===== src/rtl/pipe_pkg.sv =====
// Shared constants and helpers for the skid-buffered pipeline register.
package pipe_pkg;

  localparam int unsigned PC_W = 32;
  localparam logic [31:0] NOP_INSTR_DEFAULT = 32'h0000_0000;

  // Packed entry: {pc, instr, payload}
  function automatic int unsigned entry_w(input int unsigned payload_w);
    return 64 + payload_w;
  endfunction

endpackage


===== src/rtl/pipe_entry_reg.sv =====
// One pipeline entry: a valid bit plus a packed data word.
module pipe_entry_reg #(
  parameter int unsigned W = 8
) (
  input  logic         clk_i,
  input  logic         rst_ni,
  input  logic         load_i,
  input  logic         clr_i,
  input  logic [W-1:0] d_i,
  output logic         valid_o,
  output logic [W-1:0] q_o
);

  logic         valid_q, valid_d;
  logic [W-1:0] data_q, data_d;

  // Clear drops only the valid bit so stale data stays observable.
  always_comb begin
    valid_d = valid_q;
    data_d  = data_q;
    if (clr_i) begin
      valid_d = 1'b0;
    end else if (load_i) begin
      valid_d = 1'b1;
      data_d  = d_i;
    end
  end

  always_ff @(posedge clk_i) begin
    if (!rst_ni) begin
      valid_q <= 1'b0;
      data_q  <= '0;
    end else begin
      valid_q <= valid_d;
      data_q  <= data_d;
    end
  end

  assign valid_o = valid_q;
  assign q_o     = data_q;

endmodule


===== src/rtl/pipe_stage_skid_reg.sv =====
// Valid/ready pipeline register with a 2-entry skid buffer,
// flush-to-bubble, output masking and a saturating stall counter.
module pipe_stage_skid_reg
  import pipe_pkg::*;
#(
  parameter int unsigned PAYLOAD_W       = 96,
  parameter int unsigned CNT_W           = 16,
  parameter logic [31:0] NOP_INSTR       = NOP_INSTR_DEFAULT,
  parameter bit          CLEAR_ON_BUBBLE = 1'b1
) (
  input  logic                 clk,
  input  logic                 reset,
  input  logic                 flush,
  input  logic                 in_valid,
  output logic                 in_ready,
  input  logic [PC_W-1:0]      in_pc,
  input  logic [31:0]          in_instr,
  input  logic [PAYLOAD_W-1:0] in_payload,
  output logic                 out_valid,
  input  logic                 out_ready,
  output logic [PC_W-1:0]      out_pc,
  output logic [31:0]          out_instr,
  output logic [PAYLOAD_W-1:0] out_payload,
  output logic [1:0]           occupancy,
  output logic [CNT_W-1:0]     stall_cycles
);

  localparam int unsigned E_W = entry_w(PAYLOAD_W);

  logic           main_v, skid_v;
  logic [E_W-1:0] main_q, skid_q;
  logic [E_W-1:0] in_e, main_d;
  logic           acc, pop;
  logic           main_ld, main_clr;
  logic           skid_ld, skid_clr;
  logic [CNT_W-1:0] stall_q, stall_d;

  assign in_e     = {in_pc, in_instr, in_payload};
  assign in_ready = !skid_v;
  assign acc      = in_valid & in_ready;
  assign pop      = main_v & out_ready;

  // A full skid always drains into main before new input is taken.
  assign main_d  = skid_v ? skid_q : in_e;
  assign main_ld = !flush &
                   ((skid_v & pop) |
                    (!skid_v & acc & (!main_v | pop)));
  assign main_clr = flush | (pop & !main_ld);
  assign skid_ld  = !flush & !skid_v & acc & main_v & !pop;
  assign skid_clr = flush | (skid_v & pop);

  pipe_entry_reg #(.W(E_W)) u_main (
    .clk_i  (clk),
    .rst_ni (reset),
    .load_i (main_ld),
    .clr_i  (main_clr),
    .d_i    (main_d),
    .valid_o(main_v),
    .q_o    (main_q)
  );

  pipe_entry_reg #(.W(E_W)) u_skid (
    .clk_i  (clk),
    .rst_ni (reset),
    .load_i (skid_ld),
    .clr_i  (skid_clr),
    .d_i    (in_e),
    .valid_o(skid_v),
    .q_o    (skid_q)
  );

  logic [PC_W-1:0]      m_pc;
  logic [31:0]          m_instr;
  logic [PAYLOAD_W-1:0] m_pay;

  assign {m_pc, m_instr, m_pay} = main_q;

  assign out_valid   = main_v;
  assign out_instr   = main_v ? m_instr : NOP_INSTR;
  assign out_pc      = (main_v || !CLEAR_ON_BUBBLE) ? m_pc : '0;
  assign out_payload = (main_v || !CLEAR_ON_BUBBLE) ? m_pay : '0;
  assign occupancy   = {1'b0, main_v} + {1'b0, skid_v};

  always_comb begin
    stall_d = stall_q;
    if (main_v && !out_ready && !(&stall_q))
      stall_d = stall_q + CNT_W'(1);
  end

  always_ff @(posedge clk) begin
    if (!reset) stall_q <= '0;
    else        stall_q <= stall_d;
  end

  assign stall_cycles = stall_q;

  a_skid_main : assert property (@(posedge clk)
    disable iff (!reset) skid_v |-> main_v);

  a_occ : assert property (@(posedge clk)
    disable iff (!reset) occupancy != 2'd3);

  a_hold : assert property (@(posedge clk)
    disable iff (!reset)
    (in_valid && !in_ready && !flush) |=>
      (in_valid && $stable(in_pc) &&
       $stable(in_instr) && $stable(in_payload)));

endmodule


===== config.mk =====
export PLATFORM = asap7
export DESIGN_NAME = pipe_stage_skid_reg
export DESIGN_NICKNAME = d
export VERILOG_FILES = /design/src/rtl/pipe_pkg.sv /design/src/rtl/pipe_entry_reg.sv /design/src/rtl/pipe_stage_skid_reg.sv
export SDC_FILE = /design/constraint.sdc
export NUM_CORES = 1
export LEC_CHECK = 0
export BUFFER_PORTS_ARGS = -buffer_cell BUFx4_ASAP7_75t_R
export CAP_MARGIN = 0
export CORE_MARGIN = 0.75
export CORE_UTILIZATION = 40
export CORNER = BC
export CTS_BUF_LIST = BUFx4_ASAP7_75t_R BUFx8_ASAP7_75t_R BUFx16f_ASAP7_75t_R
export CTS_CLUSTER_SIZE = 40
export DETAILED_ROUTE_END_ITERATION = 12
export GPL_TIMING_DRIVEN = 0
export PLACE_DENSITY_LB_ADDON = 0.15
export SYNTH_ARGS = -nofsm -noshare
export SYNTH_HDL_FRONTEND = slang
export SYNTH_SLANG_ARGS = --single-unit

===== constraint.sdc =====
# times in ps, capacitances in fF
create_clock -name clk -period 230 [get_ports clk]
set_input_delay 23 -clock clk [delete_from_list [all_inputs] [get_ports clk]]
set_output_delay 23 -clock clk [all_outputs]
set_load 1 [all_outputs]

-- Word level (Yosys, flattened, before mapping)
Cells that the tools add are included.
- register bits after elaboration: 338
- input bits: 165
- word-level logic and storage cells: 43
- multiplexer cells: 4
- reductions and logical operators: 14
- bitwise gates (word level): 18
- $add $sub $neg: 2
- operators by type and width (cell ; count):
    160-bit 2-to-1 mux ; 1
    96-bit 2-to-1 mux ; 1
    32-bit 2-to-1 mux ; 2
    16-bit by 1-bit adder with 16-bit output (second input constant) ; 1
    16-bit AND reduction ; 1
    1-bit bitwise AND ; 11
    1-bit logical NOT ; 7
    1-bit OR ; 4
    2-bit AND reduction ; 2
    2-bit OR reduction ; 2
    1-bit NOT ; 3
    1-bit by 1-bit adder with 2-bit output ; 1
    1-bit logical AND ; 2

-- Depth between registers and ports, before layout
Gate-level depths: netlist of the first run.
- depth in word-level cells: 11
- gate-level depth with buffers: 8
- mapped depth without buffers: 4

-- Modules after synthesis
From an unflattened synthesis of the first run, not the netlist that was laid out.
- cells, all modules: 2074
- area, all modules: 248.152 sq um
- modules (own cells, without submodules) (module ; cells each ; sequential area each (sq um) ; area each (sq um) ; times used):
    pipe_entry_reg ; 716 ; 46.948 ; 94.580 ; 2
    pipe_stage_skid_reg ; 642 ; 4.666 ; 58.991 ; 1

-- Worst setup path before layout of the first run
OpenSTA, ideal clock, no wires.
- kind: reg2reg
- start point: register u_skid.valid_q, in the netlist u_skid.valid_o
- end point: register u_main.data_q[119], in the netlist u_main.q_o[119]
- stages on the path, launching flop included: 9
- setup time: 15.2 ps
- path slack: 35.3 ps
- data arrival time: 179.5 ps
- period minus slack after synthesis: 194.7 ps
- data required time: 214.8 ps
- cells stage by stage: DFFHQNx1 > BUFx3 > OR2x2 > AO221x1 > BUFx3 > BUFx3 > BUFx4f > NAND2x1 > OA211x2
- longest elaborated chain between the ends: 11
- RTL lines (element ; line ; text):
    start, declared ; pipe_entry_reg.sv:14 ; logic valid_q, valid_d;
    start signal, assigned ; pipe_entry_reg.sv:34 ; valid_q <= valid_d;
    1-bit logical NOT ; pipe_stage_skid_reg.sv:39, pipe_stage_skid_reg.sv:47 ;
    1-bit bitwise AND ; pipe_stage_skid_reg.sv:40 ; assign acc = in_valid & in_ready;
    1-bit bitwise AND (2 in series) ; pipe_stage_skid_reg.sv:47 ; (!skid_v & acc & (!main_v | pop)));
    1-bit OR ; pipe_stage_skid_reg.sv:46 ; ((skid_v & pop) |
    1-bit bitwise AND ; pipe_stage_skid_reg.sv:45 ; assign main_ld = !flush &
    1-bit logical NOT ; pipe_stage_skid_reg.sv:48 ; assign main_clr = flush | (pop & !main_ld);
    1-bit bitwise AND ; pipe_stage_skid_reg.sv:48 ;
    1-bit OR ; pipe_stage_skid_reg.sv:48 ;
    1-bit NOT (no source line) ; - ;
    2-bit AND reduction (no source line) ; - ;
    end signal, assigned ; pipe_entry_reg.sv:35 ; data_q <= data_d;
    end, declared ; pipe_entry_reg.sv:15 ; logic [W-1:0] data_q, data_d;
Several ways; a longest one is shown, not always the timed one.
A chain may end at the register's enable or synchronous reset.

-- Worst setup path in the final report of the first run
- start point: register u_main.valid_q, in the netlist u_main.valid_o
- end point: output out_payload[48]
- longest elaborated chain between the ends: 1
- RTL lines (element ; line ; text):
    start, declared ; pipe_entry_reg.sv:14 ;
    start signal, assigned ; pipe_entry_reg.sv:34 ;
    96-bit 2-to-1 mux ; pipe_stage_skid_reg.sv:81 ; assign out_payload = (main_v || !CLEAR_ON_BUBBLE) ? m_pay : '0;
    end, declared ; pipe_stage_skid_reg.sv:23 ; output logic [PAYLOAD_W-1:0] out_payload,
Every way passes these cells.

==> impl_metrics.json, run 1 <==
{
  "status": "complete, but fails checks",
  "violations": "negative setup slack",
  "finalHoldViolCount": 0,
  "cp.arrival_ps": 212,
  "clk_path_buf_depth": 3,
  "die_area_um2": 653,
  "min-delay-start": "in_payload[9]",
  "drc": 0,
  "yosysTopAreaCell": "DFFHQNx1",
  "worstReg2RegStart": "u_main.valid_o",
  "vias": 18800,
  "hp-class": "input port to flip-flop",
  "first_pass_iters": 4,
  "pre_cts_slack_ps": 7.52,
  "postLayoutCellArea_um2": 312,
  "grt_max_degree": 25,
  "tightest_slew_ps": 52.8,
  "clk_pin_slew_worst_paths_ps": 19,
  "insertedDiodeCount": 0,
  "slew_violations": 0,
  "worstPathMaxFanout": 8,
  "vias_per_cell": 7.00,
  "critPathSlowestCell": "DFFHQNx1",
  "h-tree-depth": 1,
  "power.total_w": 0.00479,
  "syn_area_um2": 231,
  "grt_pass1_vias": 17800,
  "max_stage_delay_ps": 42,
  "numCtsBuffers": 19,
  "critPathLaunchType": "flip-flop",
  "relSlewSlack_pct": 83.5,
  "cts_tree": "built",
  "ys_seq_area_share_pct": 42.6,
  "fin_crit_ps": 235,
  "fin_ws_ps": -4.56,
  "num_rows": 88,
  "rsz0062_at_grt": "true",
  "cts.sinks": 338,
  "layout_commonest_cell": "BUFx2",
  "ctsRootBufferMaster": "BUFx8",
  "synth_top_area_share_pct": 42.6,
  "synth_fp_nets": 1898,
  "critPathTopFamily": "buffers and inverters",
  "ir_drop_uv": 6170,
  "ys_seq_elements": 338,
  "setup_tns_ps": -121,
  "grt_use_total_pct": 11.1,
  "initial_core_util_pct": 40.5,
  "dpl_cell_area_um2": 271,
  "io_buffers": 343,
  "worst-path-buf-inv": 5,
  "layout.nets": 2661,
  "setup_viol": 63,
  "critPathRequiredTime_ps": 207,
  "grt-ovfl-total": 0,
  "wl_per_cell_um": 2.30,
  "synth.area.top_cells": "DFFHQNx1, OA211x2, NOR2x1, NAND2x1, AO21x1",
  "pin_count": 345,
  "cap_violations": 0,
  "worstSetupPathDepth": 6,
  "hpwl_um": 4340,
  "crit_chain": "BUFx6f, BUFx12f, BUFx6f, BUFx12f, NOR2x1, BUFx4",
  "layout-drive-gt1-share_pct": 51.2,
  "dpl.cell_count": 2252,
  "yosysUniqueCellTypes": 30,
  "core_area_um2": 571,
  "p_leak_nw": 208,
  "syn_to_final_growth_pct": 34.9,
  "timing.fmax_mhz": 4260,
  "crit_path_end_kind": "output port",
  "drtIter0Drc": 406,
  "fin_crit_sh_pct": 102,
  "stdcell_count": 2684,
  "clk_latency_ps": 68,
  "grt_pass1_wl_um": 9350,
  "finClkSkew_ps": 6.92,
  "ant_nets": 0,
  "ff2ff_path_depth": 10,
  "yosysWarningCount": 1,
  "crit_type": "flip-flop to output port",
  "syn_inst": 1733,
  "holdPathStages": 4,
  "die_y_um": 25.5,
  "final_cell_mix": "BUFx2, DFFHQNx1, NOR2x1, NAND2x1, OA211x2",
  "die_w_um": 25.5,
  "globalplace.congestion": 0.558,
  "cp-startpoint": "u_main.valid_o",
  "syn-mean-instance-area_um2": 0.133,
  "powerDensity_mw_per_mm2": 15300,
  "wl_um": 6170
}
## kinds of logic after synthesis
kind of cell           after synthesis  share of synthesized area (%)
AND/OR/NAND/NOR                    696                           26.5
buffers and inverters              193                           7.27
flip-flops                         338                           42.6
XOR/XNOR                             1                         0.0693
AO/OA/AOI/OAI                      505                           23.5
## layer usage
metal  share of wire [%]  routed length, um  vias up  global-route usage (%)
M1                     -                  -     7429                       -
M2                    40               2450    10100                    26.4
M3                    47               2930     1067                    22.3
M4                   9.0                554      232                    2.99
M5                   3.9                242        2                    2.53
M6                     0                  0        0                       0
M7                     0                  0        -                       0
## report_power, final
group / internal, W / switching, W / leakage [nW]
logic: 0.000454 / 0.000304 / 146
clock network: 0.000804 / 0.000811 / 6.84
registers: 0.00233 / 0.0000827 / 55.3
## final timing paths
path / endpoint / slack, ps
setup / recovery: out_payload[48] / -5
hold / removal: u_skid.q_o[9] / 3
setup reg to reg: u_skid.q_o[57] / 4
hold reg to reg: stall_cycles[15] / 39
## worst register-to-register path: cells and delay by family, from the launching register on
family | cells | stage delay, ps
AO/OA/AOI/OAI | 1 | 20
buffers and inverters | 6 | 100
flip-flops | 1 | 42
AND/OR/NAND/NOR | 3 | 52
## flip-flops by register name, summed over array words and instances, names as in the netlist
register / count
u_main.valid_o: 1
u_skid.valid_o: 1
u_skid.q_o: 160
stall_cycles: 16
u_main.q_o: 160
## through the flow
stage                     utilization [%]  hold slack [ps]
after floorplan                         -             18.8
after global placement               47.5             38.7
after detailed placement             47.5             39.1
after CTS                            53.9           0.0132
after global routing                 54.7          0.00400
final                                54.7             2.55
## what timing repair did
item                                   4_1_cts  5_1_grt
setup buffers                                3       20
endpoints found under the hold margin      322       15
hold buffers                               357       13
gates resized for setup                    100       27
gates cloned                                 2        5
setup endpoints to repair                  161      187
## final cells by class
cell class              count  area (um^2)
clock inverters             8        0.642
plain buffers             169         18.1
multi-input cells        1202          116
flip-flops and latches    338         98.6
clock buffers              25         6.49
fillers                  3018          259
repair buffers            743         66.1
inverters                  23         1.02
well taps                 176         5.13
## synthesized netlist by cell type
cell,instances
AOI221x1,1
AND4x2,1
BUFx12f,11
OA21x2,1
OR2x2,5
AOI211x1,1
INVx2,1
OAI21x1,1
OR5x1,1
OR3x1,10
OA211x2,325
AO221x1,1
BUFx6f,10
NAND2x1,326
NOR3x1,4
BUFx4f,6
AOI21x1,3
DFFHQNx1,338
BUFx4,1
BUFx3,20
NOR2x1,327
XOR2x2,1
AO31x2,2
AND3x1,9
OR4x1,9
INVx1,22
AND2x2,2
BUFx2,122
AO21x1,170
AND4x1,2
No activity file was read; power rests on OpenSTA's default activity.
==> run 2: changes to the inputs <==
--- a/config.mk
+++ b/config.mk
@@ -5,6 +5,7 @@
 export SDC_FILE = /design/constraint.sdc
 export NUM_CORES = 1
 export LEC_CHECK = 0
+export ABC_AREA = 1
 export BUFFER_PORTS_ARGS = -buffer_cell BUFx4_ASAP7_75t_R
 export CAP_MARGIN = 0
 export CORE_MARGIN = 0.75
@@ -15,6 +16,7 @@
 export DETAILED_ROUTE_END_ITERATION = 12
 export GPL_TIMING_DRIVEN = 0
 export PLACE_DENSITY_LB_ADDON = 0.15
+export REMOVE_ABC_BUFFERS = 1
 export SYNTH_ARGS = -nofsm -noshare
 export SYNTH_HDL_FRONTEND = slang
 export SYNTH_SLANG_ARGS = --single-unit
==> impl_metrics.json, run 2 <==
{
  "timing.fmax_mhz": 3970,
  "ir_drop_uv": 7130,
  "num_rows": 91,
  "fin_crit_ps": 252,
  "cp.arrival_ps": 310,
  "ys_seq_area_share_pct": 40.1,
  "first_pass_iters": 4,
  "crit_path_end_kind": "flip-flop",
  "synth_common_cells": "NAND2x1, DFFHQNx1, OA21x2",
  "core_area_um2": 609,
  "synth_top_area_share_pct": 40.1,
  "fin_crit_sh_pct": 110,
  "clk_latency_ps": 72,
  "clk_pin_slew_worst_paths_ps": 14,
  "syn_area_um2": 246,
  "die_y_um": 26.3,
  "p_leak_nw": 293,
  "violations": "negative setup slack",
  "yosysUniqueCellTypes": 24,
  "insertedDiodeCount": 0,
  "grt_pass1_vias": 20100,
  "cts_tree": "built",
  "layout_commonest_cell": "BUFx2",
  "yosysTopAreaCell": "DFFHQNx1",
  "syn_inst": 1926,
  "vias_per_cell": 6.99,
  "cts.sinks": 338,
  "numCtsBuffers": 20,
  "finClkSkew_ps": 8.08,
  "critPathRequiredTime_ps": 288,
  "ant_nets": 0,
  "hp-class": "input port to flip-flop",
  "cap_violations": 0,
  "synth-main-ff-cell": "DFFHQNx1",
  "setup_tns_ps": -3648,
  "grt_max_degree": 172,
  "h-tree-depth": 1,
  "finalHoldViolCount": 0,
  "layout.nets": 2978,
  "drtIter0Drc": 222,
  "tightest_slew_ps": 234,
  "ys_seq_elements": 338,
  "initial_core_util_pct": 40.4,
  "status": "complete, but fails checks",
  "ys_async_sr_fraction_pct": 0,
  "globalplace.congestion": 0.530,
  "grt_pass1_wl_um": 10700,
  "powerDensity_mw_per_mm2": 13900,
  "dpl.cell_count": 2327,
  "syn-mean-instance-area_um2": 0.128,
  "fill_cells": 2953,
  "die_area_um2": 692,
  "drc": 0,
  "worstPathMaxFanout": 8,
  "slew_violations": 0,
  "hold-worst-slack_ps": 3.94,
  "yosys.cell_count.top_type": "NAND2x1",
  "wl_um": 7120,
  "pin_count": 345,
  "crit_type": "flip-flop to flip-flop",
  "relSlewSlack_pct": 27.0,
  "rsz0062_at_grt": "true",
  "wl_per_cell_um": 2.37,
  "io_buffers": 344,
  "yosysWarningCount": 1,
  "critPathLaunchType": "flip-flop",
  "syn_to_final_growth_pct": 51.2,
  "final_cell_mix": "BUFx2, NAND2x1, DFFHQNx1",
  "layout-drive-gt1-share_pct": 55.1,
  "hpwl_um": 3670,
  "grt_use_total_pct": 12.0,
  "pre_cts_slack_ps": -180,
  "setup_viol": 352,
  "fin_ws_ps": -21.9,
  "vias": 21000,
  "synth.area.top_cells": "DFFHQNx1, NAND2x1, OA21x2, AOI21x1, NOR2x1",
  "grt-ovfl-total": 0,
  "die_w_um": 26.3,
  "ctsRootBufferMaster": "BUFx8",
  "clk_path_buf_depth": 3,
  "stdcell_count": 3006
}
==> run 2: cell types whose count changed in the layout (fill, tap and decap cells not counted), moves of 110 or more <==
| cell | delta |
|---|---|
| NOR2x1 | -235 |
| OA21x2 | +319 |
| AOI21x1 | +176 |
| NAND2x1 | +121 |
| OA211x2 | -324 |
| NOR2x2 | +110 |
| AND3x1 | +152 |
| AO21x1 | -164 |
==> run 2: path summary, 6_finish.rpt <==
check                        start  slack [ps]  depth (start not counted)          endpoint
setup / recovery    u_main.valid_o         -22                         12    u_main.q_o[75]
hold / removal               reset           4                          3    u_main.q_o[13]
setup reg to reg    u_main.valid_o         -22                         12    u_main.q_o[75]
hold reg to reg   stall_cycles[15]          43                          1  stall_cycles[15]
==> run 2: stage by stage <==
step	power, W	util (%)	area [um^2]
2_1_floorplan	0.00304	-	233
3_3_place_gp	0.00342	44.9	273
4_1_cts	0.00513	59.2	360
3_5_place_dp	0.00313	46.8	285
6_report	0.00518	61.1	372
5_1_grt	0.00530	61.1	372
==> run 2: logic make-up (layout without fill, tap and decap cells) <==
family	Yosys count	after routing	share of synthesized area [%]
DFF	338	338	40.1
and+or+nand+nor	875	875	31.4
xor gates and xnor gates	1	1	0.0652
AOI/OAI and AO/OA	516	516	22.5
buffers and inverters	196	1094	5.94
==> run 2: where the power goes <==
group	total [W]	switching, W	internal [W]
Clock	0.00175	0.000824	0.000929
Combinational	0.00101	0.000424	0.000586
Sequential	0.00242	0.0000974	0.00232
Total	0.00518	0.00135	0.00384
==> run 2: metal layers <==
metal | GRT usage, % | wire [um] | up-vias
M4 | 3.42 | 670 | 225
M6 | 0 | 0 | 0
M3 | 24.9 | 3490 | 1115
M5 | 2.03 | 205 | 2
M2 | 27.8 | 2760 | 11600
M7 | 0 | 0 | -
M1 | - | - | 8054
==> run 2: what timing repair did <==
| item | 4_1_cts | 5_1_grt |
|---|---|---|
| endpoints found under the hold margin | 324 | 13 |
| endpoints found under the setup margin | 491 | 472 |
| setup buffers | 74 | 21 |
| resized for setup | 382 | 209 |
| cloned | 63 | 9 |
| pin swaps | 28 | 21 |
| hold buffers | 487 | 2 |
==> run 2: area by class of cell <==
| type | count | area [um^2] | share of cell area (%) |
|---|---|---|---|
| Clock buffer | 30 | 7.65 | 2.06 |
| Multi-Input combinational cell | 1392 | 142 | 38.2 |
| Timing Repair Buffer | 1024 | 115 | 31.0 |
| Sequential cell | 338 | 98.6 | 26.5 |
| Clock inverter | 3 | 0.219 | 0.0588 |
| Tap cell | 182 | 5.31 | 1.43 |
| Timing Repair inverter | 4 | 0.539 | 0.145 |
| Inverter | 33 | 2.27 | 0.611 |
==> run 2: critical path: stages (launching register included) <==
cell      delay, ps
DFFHQNx3         52
BUFx6f           18
BUFx6f           14
INVx3             7
AO21x1           15
AOI21x1          13
BUFx16f          20
BUFx6f           16
BUFx12f          12
BUFx12f          13
BUFx12f          17
NAND2x1          10
AND3x1           18
==> run 3: changes to the inputs <==
--- a/config.mk
+++ b/config.mk
@@ -15,6 +15,7 @@
 export CTS_CLUSTER_SIZE = 40
 export DETAILED_ROUTE_END_ITERATION = 12
 export GPL_TIMING_DRIVEN = 0
+export MAX_ROUTING_LAYER = M5
 export PLACE_DENSITY_LB_ADDON = 0.15
 export REMOVE_ABC_BUFFERS = 1
 export SYNTH_ARGS = -nofsm -noshare
==> constraint.sdc (replaced) <==
# times in ps, capacitances in fF
create_clock -name clk -period 320 [get_ports clk]
set_input_delay 32 -clock clk [delete_from_list [all_inputs] [get_ports clk]]
set_output_delay 32 -clock clk [all_outputs]
set_load 1 [all_outputs]
==> impl_metrics.json, run 3 (same netlist as run 2, synthesis figures left out) <==
{
  "die_area_um2": 692,
  "initial_core_util_pct": 40.4,
  "layout-drive-gt1-share_pct": 44.2,
  "grt_pass1_wl_um": 9060,
  "grt_use_total_pct": 12.8,
  "layout.nets": 2693,
  "clk_pin_slew_worst_paths_ps": 19,
  "num_rows": 91,
  "p_leak_nw": 222,
  "ff2ff_path_depth": 10,
  "timing.fmax_mhz": 3130,
  "ctsRootBufferMaster": "BUFx8",
  "critPathRequiredTime_ps": 380,
  "finClkSkew_ps": 6.47,
  "hp-class": "input port to flip-flop",
  "internal_power_w": 0.00266,
  "rsz0062_at_grt": "true",
  "cts_tree": "built",
  "cts.sinks": 338,
  "vias": 18700,
  "die_w_um": 26.3,
  "h-tree-depth": 1,
  "fin_crit_ps": 319,
  "fin_crit_sh_pct": 99.8,
  "min-delay-start": "in_payload[81]",
  "slew_violations": 0,
  "relSlewSlack_pct": 45.0,
  "r2r-end": "u_main.q_o[146]",
  "powerDensity_mw_per_mm2": 11000,
  "worstPathMaxFanout": 49,
  "holdPathStages": 4,
  "pin_count": 345,
  "insertedDiodeCount": 0,
  "p_comb_share_pct": 16.2,
  "sw_frac_of_total_pct": 25.1,
  "regToRegSetupSlack_ps": 0.5,
  "layout_commonest_cell": "NAND2x1",
  "multi_input_area_um2": 133,
  "crit_chain": "BUFx3, BUFx16f, NOR2x2, INVx1, AOI21x1, BUFx16f, CKINVDCx9p33, BUFx16f, NAND2x1, AND3x1",
  "numCtsBuffers": 20,
  "regArea_um2": 98.6,
  "cp.arrival_ps": 379,
  "critPathLaunchType": "flip-flop",
  "crit_type": "flip-flop to flip-flop",
  "postLayoutCellArea_um2": 321,
  "drc": 0,
  "core_area_um2": 609,
  "critPathSlowestCell": "DFFHQNx3",
  "tightest_slew_ps": 176,
  "max_stage_delay_ps": 50,
  "holdPathEnd": "u_skid.q_o[81]",
  "crit_path_frequent_cell": "BUFx16f",
  "ant_nets": 0,
  "status": "completed",
  "clockPowerShare_pct": 35.3,
  "vias_per_cell": 6.89,
  "io_buffers": 344,
  "worstReg2RegStart": "u_skid.valid_o",
  "finalHoldViolCount": 0,
  "grt_pass1_vias": 17900,
  "grt_max_degree": 172,
  "die_y_um": 26.3,
  "grt-ovfl-total": 0,
  "clk_path_buf_depth": 3,
  "wl_um": 5890,
  "dpl_cell_area_um2": 285,
  "final_cell_mix": "NAND2x1, BUFx4, BUFx2",
  "fill_cells": 3199,
  "syn_to_final_growth_pct": 30.6,
  "drtIter0Drc": 162,
  "cap_violations": 0,
  "clk_latency_ps": 71,
  "fin_util_pct": 52.7,
  "setup_viol": 0,
  "crit_path_end_kind": "flip-flop",
  "ir_drop_uv": 4620,
  "seq_power_share_pct": 48.6,
  "first_pass_iters": 5,
  "switchingPower_w": 0.000889,
  "globalplace.congestion": 0.551,
  "wl_per_cell_um": 2.16,
  "hpwl_um": 3670
}
## run 3: cell types whose count changed in the layout (fill, tap and decap cells not counted), sizes merged
cell / change
BUF: -281
INV: -3
CKINVDC: -1
## run 3: per-layer routing
metal / wire [um] / vias up / track usage [%] / share of wire [%]
M2: 2370 / 10200 / 22.9 / 40
M5: 216 / 0 / 2.26 / 3.7
M3: 2790 / 855 / 19.6 / 47
M4: 508 / 213 / 3.13 / 8.6
M7: 0 / - / - / 0
M6: 0 / 0 / - / 0
M1: - / 7484 / - / -
## run 3: stage by stage
step | hold slack (ps) | total power [W] | worst slack (ps) | setup TNS [ps] | instances
floorplan | 31.1 | 0.00219 | -1626 | -536390 | 1763
global placement | 41.4 | 0.00246 | -2314 | -735031 | 2289
detailed placement | 42.3 | 0.00225 | -99.9 | -11196 | 2327
CTS | 0.0151 | 0.00356 | 1.99 | 0 | 2702
global route | 0.350 | 0.00364 | -5.55 | -43.9 | 2721
finish | 4.71 | 0.00355 | 0.509 | 0 | 2721
## run 3: power groups by stage
stage	Sequential (W)	Combinational [W]	Clock [W]
after detailed placement	0.00178	0.000472	0
after CTS	0.00172	0.000566	0.00127
after floorplan	0.00178	0.000405	0
final	0.00172	0.000574	0.00125
after global placement	0.00179	0.000668	0
after global routing	0.00173	0.000600	0.00131
## run 3: repair_timing
item | 4_1_cts | 5_1_grt
endpoints found under the hold margin | 263 | 8
setup buffers | 7 | 11
endpoints found under the setup margin | 212 | 105
cloned | 0 | 6
hold buffers | 335 | 4
pin swaps | 0 | 5
gates resized for setup | 2 | 17
## run 3: cell type report
cell class | count | area share (%)
clock buffers | 30 | 2.38
clock inverters | 3 | 0.0681
inverters | 33 | 0.581
multi-input cells | 1392 | 41.5
flip-flops and latches | 338 | 30.7
well taps | 182 | 1.65
repair buffers | 743 | 23.1
## run 3: worst max-delay path by stage
| stage | cells past startpoint | startpoint | endpoint |
|---|---|---|---|
| floorplan | 5 | u_skid.valid_o | u_main.q_o[0] |
| global placement | 5 | u_skid.valid_o | u_main.q_o[84] |
| detailed placement | 6 | reset | u_skid.q_o[3] |
| CTS | 6 | reset | u_skid.q_o[3] |
| global route | 10 | u_skid.valid_o | u_main.q_o[96] |
| finish | 10 | u_skid.valid_o | u_main.q_o[146] |
## run 3: critical path: cells and delay by family (launching register included)
kind            cells  cell delay, ps
buf+inv             6             116
flops               1              50
simple gates        3              58
compound gates      1              22
